**src/rtl/mem_port_arbiter.sv**
```systemverilog
// mem_port_arbiter
//   Shares one memory port between an instruction-fetch requester (fe) and a
//   load/store requester (ls). One transaction is in flight at a time. ls has
//   priority, but after STARVE_MAX consecutive ls grants made while fe was
//   waiting, fe is served next.
//
//   Ports
//     clk, reset               clock, synchronous active-high reset
//     fe_req/fe_addr           fetch read request (held until fe_gnt)
//     fe_gnt/fe_rvalid/fe_rdata  fetch grant pulse and read response
//     fe_flush                 drop the response of the fetch in flight
//     ls_req/ls_we/ls_addr/ls_wdata/ls_size  load/store request
//     ls_gnt/ls_rvalid/ls_rdata  load/store grant pulse and read response
//     mem_en/mem_we/mem_addr/mem_wdata/mem_size  shared memory command
//     mem_rdata                read data, valid LATENCY cycles after mem_en
//
//   state | meaning
//   IDLE  | sample requests, pick a winner, register its command
//   BUSY  | one cycle: command on the memory port, winner's gnt pulses
//   WAIT  | LATENCY cycles of read latency; owner's rvalid in the last one

module mem_port_arbiter #(
    parameter int WIDTH      = 32,
    parameter int LATENCY    = 1,
    parameter int STARVE_MAX = 4
) (
    input  logic             clk,
    input  logic             reset,
    input  logic             fe_req,
    input  logic [WIDTH-1:0] fe_addr,
    output logic             fe_gnt,
    output logic             fe_rvalid,
    output logic [WIDTH-1:0] fe_rdata,
    input  logic             fe_flush,
    input  logic             ls_req,
    input  logic             ls_we,
    input  logic [WIDTH-1:0] ls_addr,
    input  logic [WIDTH-1:0] ls_wdata,
    input  logic [2:0]       ls_size,
    output logic             ls_gnt,
    output logic             ls_rvalid,
    output logic [WIDTH-1:0] ls_rdata,
    output logic             mem_en,
    output logic             mem_we,
    output logic [WIDTH-1:0] mem_addr,
    output logic [WIDTH-1:0] mem_wdata,
    output logic [2:0]       mem_size,
    input  logic [WIDTH-1:0] mem_rdata
);

    typedef enum logic [1:0] {
        IDLE = 2'd0,
        BUSY = 2'd1,
        WAIT = 2'd2
    } state_t;

    // The wait timer counts down to zero; zero marks the last WAIT cycle.
    localparam logic [2:0] WAIT_LOAD  = 3'(LATENCY - 1);
    localparam logic [2:0] STARVE_LIM = 3'(STARVE_MAX);
    localparam logic [2:0] FE_SIZE    = 3'b010;

    state_t     state;
    logic [2:0] starve_cnt;
    logic [2:0] wait_cnt;
    logic       cmd_fe;
    logic       fe_flushed;
    logic       fe_wins;
    logic       last_wait;

    assign fe_wins   = fe_req && (!ls_req || (starve_cnt == STARVE_LIM));
    assign last_wait = (state == WAIT) && (wait_cnt == 3'd0);

    // A flush in the final WAIT cycle must hide that same cycle's response,
    // so the live fe_flush is gated in alongside the sticky flag.
    assign fe_rvalid = last_wait && cmd_fe && !fe_flushed && !fe_flush;
    assign ls_rvalid = last_wait && !cmd_fe;
    assign fe_rdata  = fe_rvalid ? mem_rdata : '0;
    assign ls_rdata  = ls_rvalid ? mem_rdata : '0;

    always_ff @(posedge clk) begin
        if (reset) begin
            state      <= IDLE;
            starve_cnt <= 3'd0;
            wait_cnt   <= 3'd0;
            cmd_fe     <= 1'b0;
            fe_flushed <= 1'b0;
            fe_gnt     <= 1'b0;
            ls_gnt     <= 1'b0;
            mem_en     <= 1'b0;
            mem_we     <= 1'b0;
            mem_addr   <= '0;
            mem_wdata  <= '0;
            mem_size   <= 3'd0;
        end else begin
            fe_gnt <= 1'b0;
            ls_gnt <= 1'b0;
            mem_en <= 1'b0;
            mem_we <= 1'b0;
            case (state)
                IDLE: begin
                    if (!fe_req) begin
                        starve_cnt <= 3'd0;
                    end
                    if (fe_req || ls_req) begin
                        state      <= BUSY;
                        mem_en     <= 1'b1;
                        fe_flushed <= 1'b0;
                        if (fe_wins) begin
                            cmd_fe     <= 1'b1;
                            fe_gnt     <= 1'b1;
                            mem_we     <= 1'b0;
                            mem_addr   <= fe_addr;
                            mem_size   <= FE_SIZE;
                            starve_cnt <= 3'd0;
                        end else begin
                            cmd_fe    <= 1'b0;
                            ls_gnt    <= 1'b1;
                            mem_we    <= ls_we;
                            mem_addr  <= ls_addr;
                            mem_wdata <= ls_wdata;
                            mem_size  <= ls_size;
                            if (fe_req && (starve_cnt != 3'd7)) begin
                                starve_cnt <= starve_cnt + 3'd1;
                            end
                        end
                    end
                end
                BUSY: begin
                    if (cmd_fe && fe_flush) begin
                        fe_flushed <= 1'b1;
                    end
                    // mem_we still holds this transaction's write flag here.
                    if (mem_we) begin
                        state <= IDLE;
                    end else begin
                        state    <= WAIT;
                        wait_cnt <= WAIT_LOAD;
                    end
                end
                WAIT: begin
                    if (cmd_fe && fe_flush) begin
                        fe_flushed <= 1'b1;
                    end
                    if (wait_cnt == 3'd0) begin
                        state <= IDLE;
                    end else begin
                        wait_cnt <= wait_cnt - 3'd1;
                    end
                end
                default: begin
                    state <= IDLE;
                end
            endcase
        end
    end

endmodule
```
**config.mk**
```make
export PLATFORM = ihp-sg13g2
export DESIGN_NAME = mem_port_arbiter
export DESIGN_NICKNAME = d
export VERILOG_FILES = /design/src/rtl/mem_port_arbiter.sv
export SDC_FILE = /design/constraint.sdc
export NUM_CORES = 1
export LEC_CHECK = 0
export BUFFER_PORTS_ARGS = -buffer_cell sg13g2_buf_2
export CAP_MARGIN = 40
export CORE_AREA = 24 24 201 204
export DETAILED_ROUTE_END_ITERATION = 8
export DIE_AREA = 0 0 225 228
export GPL_TIMING_DRIVEN = 0
export PLACE_DENSITY_LB_ADDON = 0.08
export SYNTH_ARGS = -nofsm -noshare
export SYNTH_HDL_FRONTEND = slang
export SYNTH_SLANG_ARGS = --single-unit
```
**constraint.sdc**
```tcl
create_clock -name clk -period 3.1 [get_ports clk]
set_input_delay 0.62 -clock clk [delete_from_list [all_inputs] [get_ports clk]]
set_output_delay 0.62 -clock clk [all_outputs]
set_load 0.01 [all_outputs]
```
==> flow_metrics.py, run 1 <==
metrics = {
    "status": {
        "outcome": "complete, but fails checks",
        "violations": "fanout limit",
    },
    "drt": {
        "drtPass1Iterations": 6,
        "vias": 4761,
        "drc": 0,
        "drt-initial-drc-count": 224,
        "viasPerCell": 5.18,
        "routed_wl_microns": 28400,
        "wl_per_cell_microns": 30.9,
        "drtAntennaViolNets": 0,
    },
    "sta": {
        "maxSlewViolCount": 0,
        "relSlewSlack_pct": 82.7,
        "finalHoldViolCount": 0,
        "worst_pin_slew_ps": 435,
        "tns_ps": 0,
        "fin_crit_sh_pct": 75.6,
        "fmax_mhz": 427,
        "rsz0062_at_grt": "false",
        "drv_fanout": 1,
        "setup_viol": 0,
        "skew_ps": 10.7,
        "finalCriticalPeriod_ps": 2340,
    },
    "global_routing": {
        "grt_antenna_before_repair": 0,
        "grtUsageTotal_pct": 7.28,
        "grt_max_degree": 17,
        "grt_pass1_wl_microns": 40600,
        "grt_pass1_vias": 5159,
        "gr-total-overflow": 0,
    },
    "placed_design": {
        "portBuffers": 273,
        "globalplace.congestion": 0.637,
        "dpl.hpwl_microns": 24000,
    },
    "clock_network": {
        "cts_hold_buf": 0,
        "clkTransAtPathRegs_ps": 30,
        "clk_latency_ps": 300,
        "cts_setup_buffers": 0,
        "cts.path.max_buffers": 2,
        "ctsResizeCount": 0,
        "cts_tree": "built",
        "h-tree-depth": 4,
        "clock-sinks": 81,
        "cts_buffers": 17,
        "root_buffer": "buf_8",
    },
    "flow_run": {
        "cap_viol_max_count": 0,
    },
    "power": {
        "irDropWorstVdd_mv": 6.21,
        "p_leak_nw": 1230,
        "powerDensity_nw_per_um2": 255,
    },
    "critical_path": {
        "ff2ff_path_depth": 8,
        "critPathMaxFanout": 8,
        "cp-end-kind": "output port",
        "path_depth": 7,
        "required_ps": 2480,
        "cp.arrival_ps": 1720,
        "crit_path_cell_trace": "nor2b_2, nand2b_2, nor4_2, buf_8, buf_1, and2_1, buf_2",
        "start_kind": "register",
        "crit_path_max_incr_delay_ps": 390,
        "critical_path_class": "register to output port",
        "slowest_stage": "nor4_2",
        "critPathTopFamily": "simple AND/OR/NAND/NOR gates",
        "path_buf_inv": 3,
    },
    "logic_synthesis": {
        "synth_area_sq_um": 7720,
        "yosysTopAreaCell": "dfrbpq_1",
        "synth_common_cells": "101 x nand3_1, 81 x dfrbpq_1, 69 x and2_1",
        "syn_inst": 488,
        "synthDistinctLibCells": 30,
        "seq_area_frac_synth_pct": 51.4,
        "synth.area.top_cells": "dfrbpq_1 51%, nand3_1 12%, and2_1 8.1%, a21oi_1 5.2%, nand4_1 4.5%",
        "ys_ff_latch": 81,
        "synth.most_common_cell": "nand3_1",
        "synth-main-ff-cell": "dfrbpq_1",
        "yosysTopAreaCellShare_pct": 51.4,
        "ys_warn_count": 1,
        "syn_area_per_cell_sq_um": 15.8,
    },
    "floorplan": {
        "num_io_pins": 274,
        "fp.dieW_microns": 225,
        "die_h_microns": 228,
        "rows": 46,
        "tap_cells": 0,
        "core_sq_um": 30700,
        "die_area_sq_um": 51300,
        "start_util_pct": 25.1,
    },
    "layout": {
        "fin_nets": 1043,
        "final_layout_size_suffix_gt1_share_pct": 34.8,
        "finalCoreUtilization_pct": 38.9,
        "diodes": 0,
        "fill_cells": 2047,
        "syn_to_final_growth_pct": 54.7,
    },
    "hold_path": {
        "min_path_cells": 2,
        "hp-class": "register to register",
    },
}
## power by group
part           switching (mW)  internal [mW]
Combinational           0.202          0.155
Sequential             0.0239           1.51
Clock                   0.373          0.787
## sequential cells by signal (all words and copies together) (netlist names)
signal,flops
starve_cnt,3
ls_gnt,1
mem_we,1
mem_addr,32
mem_wdata,32
cmd_fe,1
mem_en,1
fe_gnt,1
mem_size,3
wait_cnt,3
fe_flushed,1
state,2
## worst register-to-register path: stages, from the launching register on
cell and delay (ps):
dfrbpq_1 220, nor2_1 100, a21oi_1 180, buf_2 140, buf_1 240, buf_2 170, buf_1 170, nand3_1 130
nand3_1 70
## worst paths after layout
path / startpoint / end / slack, ps
worst max-delay path: state[1] / fe_rdata[18] / 760
worst min-delay path: wait_cnt[2] / wait_cnt[2] / 290
worst max register to register: starve_cnt[1] / mem_addr[6] / 1570
worst min register to register: wait_cnt[2] / wait_cnt[2] / 290
## per-stage QoR
stage	cells	power [mW]	hold slack (ps)	setup slack, ps	area (sq um)
floorplan	568	1.70	267	1280	8300
global placement	841	1.88	279	1040	10800
detailed placement	887	1.91	284	847	11100
CTS	919	3.09	292	708	11900
global route	919	3.17	312	559	11900
finish	919	3.05	291	758	11900
## area by class of cell
| class | instances | area [sq um] | share of cell area [%] |
|---|---|---|---|
| Buffer | 51 | 494 | 4.13 |
| Clock buffer | 17 | 749 | 6.27 |
| Clock inverter | 15 | 81.6 | 0.684 |
| Inverter | 3 | 16.3 | 0.137 |
| Multi-Input combinational cell | 352 | 3240 | 27.1 |
| Sequential cell | 81 | 3970 | 33.2 |
| Tie cell | 81 | 588 | 4.92 |
| Timing Repair Buffer | 319 | 2810 | 23.5 |
## cells by family (layout without fill, tap and decap cells)
group                  Yosys count  count (layout)  share of synthesized area (%)
XOR/XNOR                         1               1                          0.188
buffers and inverters           54             405                           6.60
other                            1              81                         0.0940
flip-flops                      81              81                           51.4
AO/OA/AOI/OAI                   86              86                           10.4
AND/OR/NAND/NOR                265             265                           31.3
## placed cells by master, fill, tap and decap left out, types with 2 or more instances in the layout
cell | synthesis | final
nand2_1 | 40 | 40
nor2_1 | 7 | 7
nand4_1 | 32 | 32
nor3_1 | 4 | 4
tiehi | 1 | 81
and2_1 | 69 | 69
buf_16 | 1 | 17
or2_1 | 2 | 2
o21ai_1 | 36 | 36
inv_1 | 3 | 18
buf_1 | 27 | 73
buf_2 | 20 | 293
dfrbpq_1 | 81 | 81
nand3_1 | 101 | 101
a21o_1 | 3 | 3
buf_8 | 3 | 4
nand3b_1 | 2 | 2
a21oi_1 | 44 | 44
## per-layer routing
metal	up-vias	GRT usage [%]	wire length (microns)
Metal1	2534	-	-
Metal2	2149	17.4	14600
Metal3	76	12.1	13300
Metal4	2	0.206	472
Metal5	-	0	3
Power figures use the tool's default switching activity.
==> inputs of run 2 (changes only) <==
==> constraint.sdc (replaced) <==
create_clock -name clk -period 2.1 [get_ports clk]
set_input_delay 0.42 -clock clk [delete_from_list [all_inputs] [get_ports clk]]
set_output_delay 0.42 -clock clk [all_outputs]
set_load 0.01 [all_outputs]
==> run 2 against run 1 <==
Effect of this change:
- the run still ends with fanout limit unresolved
- critical path depth up 1
- combinational power up 48%
- sequential power up 48%
- routed wire length about the same
- critical endpoint is now fe_rdata[29]
- largest power group unchanged
==> flow_metrics.py, run 2 (synthesis results as in run 1) <==
metrics = {
    "layout": {
        "syn_to_final_growth_pct": 55.3,
        "final_cell_mix": "294 x buf_2, 101 x nand3_1, 81 x dfrbpq_1, 81 x tiehi, 75 x buf_1",
        "diodes": 0,
        "final_cells": 923,
        "reg_top3": "mem_addr x32, mem_wdata x32",
        "fin_nets": 1047,
        "final_common_cell": "buf_2",
        "final_layout_size_suffix_gt1_share_pct": 34.9,
    },
    "global_routing": {
        "grt_pass1_wl_microns": 40600,
        "grt_pass1_vias": 5161,
        "grt_max_degree": 17,
        "gr-total-overflow": 0,
        "grtUsageTotal_pct": 7.28,
        "grt_antenna_before_repair": 0,
    },
    "critical_path": {
        "cp-end-kind": "output port",
        "crit_path_cell_trace": "nor2b_2, nand2b_2, nor4_2, buf_8, buf_8, buf_1, and2_1, buf_2",
        "critPathTopFamily": "simple AND/OR/NAND/NOR gates",
        "slowest_stage": "dfrbpq_1",
        "start_kind": "register",
        "critical_path_class": "register to output port",
        "startpoint": "state[1]",
        "r2r_start": "starve_cnt[1]",
        "crit_path_max_incr_delay_ps": 230,
        "required_ps": 1680,
        "cp.arrival_ps": 1510,
        "critPathMaxFanout": 8,
        "rrSetupSlack_ps": 570,
        "cp_common_cell": "buf_8",
        "path_buf_inv": 4,
    },
    "power": {
        "switching_share_pct": 19.7,
        "combPwrFrac_pct": 11.7,
        "irDropWorstVdd_mv": 9.17,
        "clock_power_share_pct": 38.0,
        "p_leak_nw": 1230,
        "p_int_mw": 3.62,
        "sequentialPowerShare_pct": 50.2,
        "powerDensity_nw_per_um2": 376,
        "switchingPower_mw": 0.886,
    },
    "drt": {
        "wl_per_cell_microns": 30.8,
        "wl_metal4_microns": 569,
        "top_layer_used": "Metal5",
        "routed_wl_microns": 28400,
        "drtAntennaViolNets": 0,
        "vias": 4777,
        "viasPerCell": 5.18,
        "wl_metal2_microns": 14500,
        "wl_metal3_microns": 13300,
        "drt-initial-drc-count": 222,
        "drc": 0,
        "drtPass1Iterations": 4,
    },
    "clock_network": {
        "cts_buffers": 17,
        "root_buffer": "buf_8",
        "clock-sinks": 81,
        "h-tree-depth": 4,
        "clkTransAtPathRegs_ps": 30,
        "cts.path.max_buffers": 2,
        "clk_latency_ps": 300,
        "cts_tree": "built",
    },
    "sta": {
        "relSlewSlack_pct": 89.3,
        "tns_ps": 0,
        "fmax_mhz": 518,
        "rsz0062_at_grt": "false",
        "skew_ps": 10.7,
        "fin_crit_sh_pct": 92.0,
        "setup_viol": 0,
        "maxSlewViolCount": 0,
        "finalHoldViolCount": 0,
        "worst_pin_slew_ps": 267,
        "whs_ps": 282,
        "finalCriticalPeriod_ps": 1930,
        "drv_fanout": 1,
    },
    "placed_design": {
        "place_inst": 887,
        "globalplace.congestion": 0.637,
        "portBuffers": 273,
        "dpl.hpwl_microns": 24000,
    },
    "floorplan": {
        "die_area_sq_um": 51300,
        "num_io_pins": 274,
        "start_util_pct": 25.1,
        "fp.dieW_microns": 225,
        "core_sq_um": 30700,
        "rows": 46,
        "die_h_microns": 228,
        "tap_cells": 0,
    },
    "status": {
        "violations": "fanout limit",
        "outcome": "complete, but fails checks",
    },
    "flow_run": {
        "cap_viol_max_count": 0,
    },
    "hold_path": {
        "min_from": "ls_we",
        "hp-class": "primary input to register",
    },
}
## run 2: cell count changes in the layout (fill, tap and decap cells not counted)
cell	before	now
buf_8	4	5
buf_1	73	75
buf_2	293	294
## run 2: repair_timing
action,in CTS,in global routing
hold buffers,0,0
pin swaps,1,1
setup buffers,2,2
endpoints found under the setup margin,24,15
gates resized for setup,0,1
## run 2: cell type report
type	count	area, sq um
Fill cell	2046	18700
Sequential cell	81	3970
Multi-Input combinational cell	352	3240
Timing Repair Buffer	323	2860
Clock buffer	17	749
Tie cell	81	588
Buffer	51	494
Clock inverter	15	81.6
Inverter	3	16.3
## run 2: power by group through the flow
stage	sequential [mW]	clock [mW]	combinational, mW
floorplan	2.30	0	0.213
global placement	2.28	0	0.499
detailed placement	2.28	0	0.534
CTS	2.26	1.76	0.536
global route	2.27	1.83	0.590
finish	2.26	1.71	0.529
## run 2: through the flow
step | utilization (%) | total power [mW] | cell area [sq um] | worst slack, ps
3_5_place_dp | 36.2 | 2.82 | 11100 | 247
2_1_floorplan | - | 2.51 | 8300 | 679
5_1_grt | 39.0 | 4.69 | 12000 | 1.12
4_1_cts | 39.0 | 4.56 | 12000 | 120
6_report | 39.0 | 4.50 | 12000 | 169
3_3_place_gp | 35.1 | 2.78 | 10800 | 444
## run 2: path summary, 6_finish.rpt
check | endpoint | cells past startpoint
worst max-delay path | fe_rdata[29] | 8
worst min register to register | mem_size[1] | 2
worst max register to register | mem_addr[9] | 8
worst min-delay path | mem_we | 2
## run 2: metal layers
layer	global-route usage, %	vias to the layer above
Metal2	17.4	2154
Metal3	12.1	78
Metal4	0.206	2
Metal5	0	-
Metal1	-	2543
==> inputs of run 3 (changes only) <==
--- a/config.mk
+++ b/config.mk
@@ -5,11 +5,12 @@
 export SDC_FILE = /design/constraint.sdc
 export NUM_CORES = 1
 export LEC_CHECK = 0
+export ABC_AREA = 1
 export BUFFER_PORTS_ARGS = -buffer_cell sg13g2_buf_2
 export CAP_MARGIN = 40
-export CORE_AREA = 24 24 201 204
+export CORE_AREA = 24 24 208 211
 export DETAILED_ROUTE_END_ITERATION = 8
-export DIE_AREA = 0 0 225 228
+export DIE_AREA = 0 0 232 235
 export GPL_TIMING_DRIVEN = 0
 export PLACE_DENSITY_LB_ADDON = 0.08
 export SYNTH_ARGS = -nofsm -noshare
==> run 3 against run 2 <==
Effect of this change:
- the flow still finishes with violations (fanout limit)
- critical path depth is 1 higher
- sequential cell count unchanged
- final area rose by 4.3%
- clock power barely moved
- clock skew down 0.80 ps
- fmax rose by 3.3%
- die area is 6.3% higher
- synthesized cell count rose by 19%
- worst hold slack got worse by 3.0 ps
- combinational power up 31%
==> flow_metrics.py, run 3 <==
metrics = {
    "global_routing": {
        "grt_antenna_before_repair": 0,
        "gr-total-overflow": 0,
        "grtUsageTotal_pct": 7.11,
        "grt_max_degree": 17,
        "grt_pass1_wl_microns": 41300,
        "grt_pass1_vias": 5122,
    },
    "sta": {
        "rsz0062_at_grt": "false",
        "finalCriticalPeriod_ps": 1870,
        "worst_pin_slew_ps": 300,
        "skew_ps": 9.86,
        "drv_fanout": 1,
        "finalHoldViolCount": 0,
        "maxSlewViolCount": 0,
        "relSlewSlack_pct": 88.0,
        "setup_viol": 0,
        "fmax_mhz": 535,
        "tns_ps": 0,
        "fin_crit_sh_pct": 89.0,
    },
    "power": {
        "combPwrFrac_pct": 14.7,
        "sequentialPowerShare_pct": 48.9,
        "powerDensity_nw_per_um2": 376,
        "p_leak_nw": 1370,
        "switching_share_pct": 20.4,
        "p_int_mw": 3.75,
        "irDropWorstVdd_mv": 5.17,
        "clock_power_share_pct": 36.4,
        "switchingPower_mw": 0.958,
    },
    "placed_design": {
        "portBuffers": 272,
        "place_inst": 969,
        "dpl.hpwl_microns": 25200,
        "globalplace.congestion": 0.696,
    },
    "floorplan": {
        "core_sq_um": 33400,
        "die_area_sq_um": 54500,
        "tap_cells": 0,
        "start_util_pct": 25.0,
        "num_io_pins": 274,
        "rows": 48,
        "fp.dieW_microns": 232,
        "die_h_microns": 235,
    },
    "critical_path": {
        "startpoint": "state[1]",
        "critPathTopFamily": "buffers and inverters",
        "r2r-end": "mem_we",
        "required_ps": 1680,
        "path_buf_inv": 5,
        "cp.arrival_ps": 1450,
        "critical_path_class": "register to output port",
        "path_depth": 9,
        "crit_path_end": "fe_rdata[2]",
        "r2r_start": "starve_cnt[1]",
        "slowest_stage": "dfrbpq_1",
        "cp_common_cell": "nor2_1",
        "ff2ff_path_depth": 13,
        "crit_path_max_incr_delay_ps": 200,
        "critPathMaxFanout": 8,
        "rrSetupSlack_ps": 300,
        "start_kind": "register",
        "cp-end-kind": "output port",
        "crit_path_cell_trace": "inv_1, nor2_2, nand3b_1, nor2_1, inv_2, buf_8, buf_1, nor2_1, buf_2",
    },
    "drt": {
        "viasPerCell": 4.72,
        "vias": 4721,
        "drc": 0,
        "routed_wl_microns": 29400,
        "drtPass1Iterations": 4,
        "wl_per_cell_microns": 29.4,
        "drt-initial-drc-count": 120,
        "drtAntennaViolNets": 0,
    },
    "hold_path": {
        "min_from": "ls_we",
        "hp-class": "primary input to register",
    },
    "status": {
        "violations": "fanout limit",
        "outcome": "complete, but fails checks",
    },
    "layout": {
        "syn_to_final_growth_pct": 49.7,
        "final_cells": 1001,
        "fill_cells": 2255,
        "final_cell_mix": "277 x buf_2, 171 x nor2_1, 97 x nand2_1",
        "final_layout_size_suffix_gt1_share_pct": 35.3,
        "fin_nets": 1125,
        "diodes": 0,
        "final_common_cell": "buf_2",
        "reg_top3": "mem_addr x32, mem_wdata x32",
    },
    "clock_network": {
        "clk_latency_ps": 300,
        "clkTransAtPathRegs_ps": 30,
        "cts_buffers": 17,
        "cts_setup_buffers": 0,
        "cts.path.max_buffers": 2,
        "cts_hold_buf": 0,
        "cts_tree": "built",
        "clock-sinks": 81,
        "h-tree-depth": 4,
        "root_buffer": "buf_8",
    },
    "logic_synthesis": {
        "synth-main-ff-cell": "dfrbpq_1",
        "seq_area_frac_synth_pct": 47.5,
        "syn_inst": 580,
        "synth_common_cells": "172 x nor2_1, 97 x nand2_1, 81 x dfrbpq_1",
        "ys_ff_latch": 81,
        "synth.most_common_cell": "nor2_1",
        "syn_area_per_cell_sq_um": 14.4,
        "synth_area_sq_um": 8350,
        "yosysTopAreaCell": "dfrbpq_1",
        "ys_warn_count": 1,
        "synthDistinctLibCells": 27,
        "synth.area.top_cells": "dfrbpq_1 48%, nor2_1 15%, nand2_1 8.4%, buf_8 4.5%, nand4_1 3.4%",
        "yosysTopAreaCellShare_pct": 47.5,
    },
    "flow_run": {
        "cap_viol_max_count": 0,
    },
}
-- run 3: cell count changes in the layout (fill, tap and decap cells not counted), sizes merged, moves of 33 or more --
| cell | previous run | this run |
|---|---|---|
| a21oi | 45 | 11 |
| nand3 | 101 | 10 |
| inv | 18 | 59 |
| and2 | 69 | 1 |
| nand2 | 40 | 110 |
| o21ai | 36 | 3 |
| nor2 | 7 | 181 |
-- run 3: layout make-up --
type | instances | area (sq um) | share of cell area, %
multi-input combinational | 416 | 3450 | 27.6
sequential | 81 | 3970 | 31.7
tie | 81 | 588 | 4.70
clock buffer | 17 | 749 | 5.99
buffer | 38 | 668 | 5.34
inverter | 44 | 267 | 2.13
timing repair buffer | 309 | 2740 | 21.9
clock inverter | 15 | 81.6 | 0.653
-- run 3: repair_timing --
item / CTS / global route
gates resized for setup: 0 / 1
hold endpoints to repair: 0 / 0
setup endpoints to repair: 0 / 10
-- run 3: power groups by stage --
| stage | Clock [mW] | Combinational (mW) | Sequential (mW) |
|---|---|---|---|
| 2_1_floorplan | 0 | 0.351 | 2.34 |
| 3_3_place_gp | 0 | 0.680 | 2.32 |
| 3_5_place_dp | 0 | 0.709 | 2.32 |
| 4_1_cts | 1.77 | 0.712 | 2.30 |
| 5_1_grt | 1.83 | 0.781 | 2.31 |
| 6_report | 1.71 | 0.694 | 2.30 |
-- run 3: how the worst min path moves through the flow --
stage                    to  slack, ps  cells past startpoint
2_1_floorplan   wait_cnt[2]        260                      2
3_3_place_gp    wait_cnt[2]        290                      2
3_5_place_dp    wait_cnt[2]        290                      2
4_1_cts        mem_addr[28]        260                      3
5_1_grt              mem_we        250                      2
6_report             mem_we        280                      2
-- run 3: cell families after synthesis --
group           synth area share, %
compound gates                 1.65
buf+inv                        11.2
flops                          47.5
other cells                  0.0869
simple gates                   39.6
-- run 3: metrics by stage --
| stage | total power, mW | util, % | hold slack (ps) | instance area, sq um | setup slack (ps) |
|---|---|---|---|---|---|
| finish | 4.71 | 37.5 | 279 | 12500 | 231 |
| global route | 4.92 | 37.5 | 253 | 12500 | 49.7 |
| CTS | 4.78 | 37.5 | 261 | 12500 | 123 |
| detailed placement | 3.03 | 35.0 | 285 | 11700 | 100 |
| global placement | 3.00 | 34.2 | 286 | 11400 | 577 |
| floorplan | 2.69 | - | 264 | 8930 | 739 |
-- run 3: metal layers --
metal / share of wire [%] / up-vias / wire [microns] / GRT usage (%)
Metal1: - / 2622 / - / -
Metal2: 48 / 2063 / 14100 / 15.5
Metal4: 0.95 / 0 / 279 / 0.121
Metal3: 51 / 36 / 15000 / 13.0
Metal5: 0 / - / 0 / 0
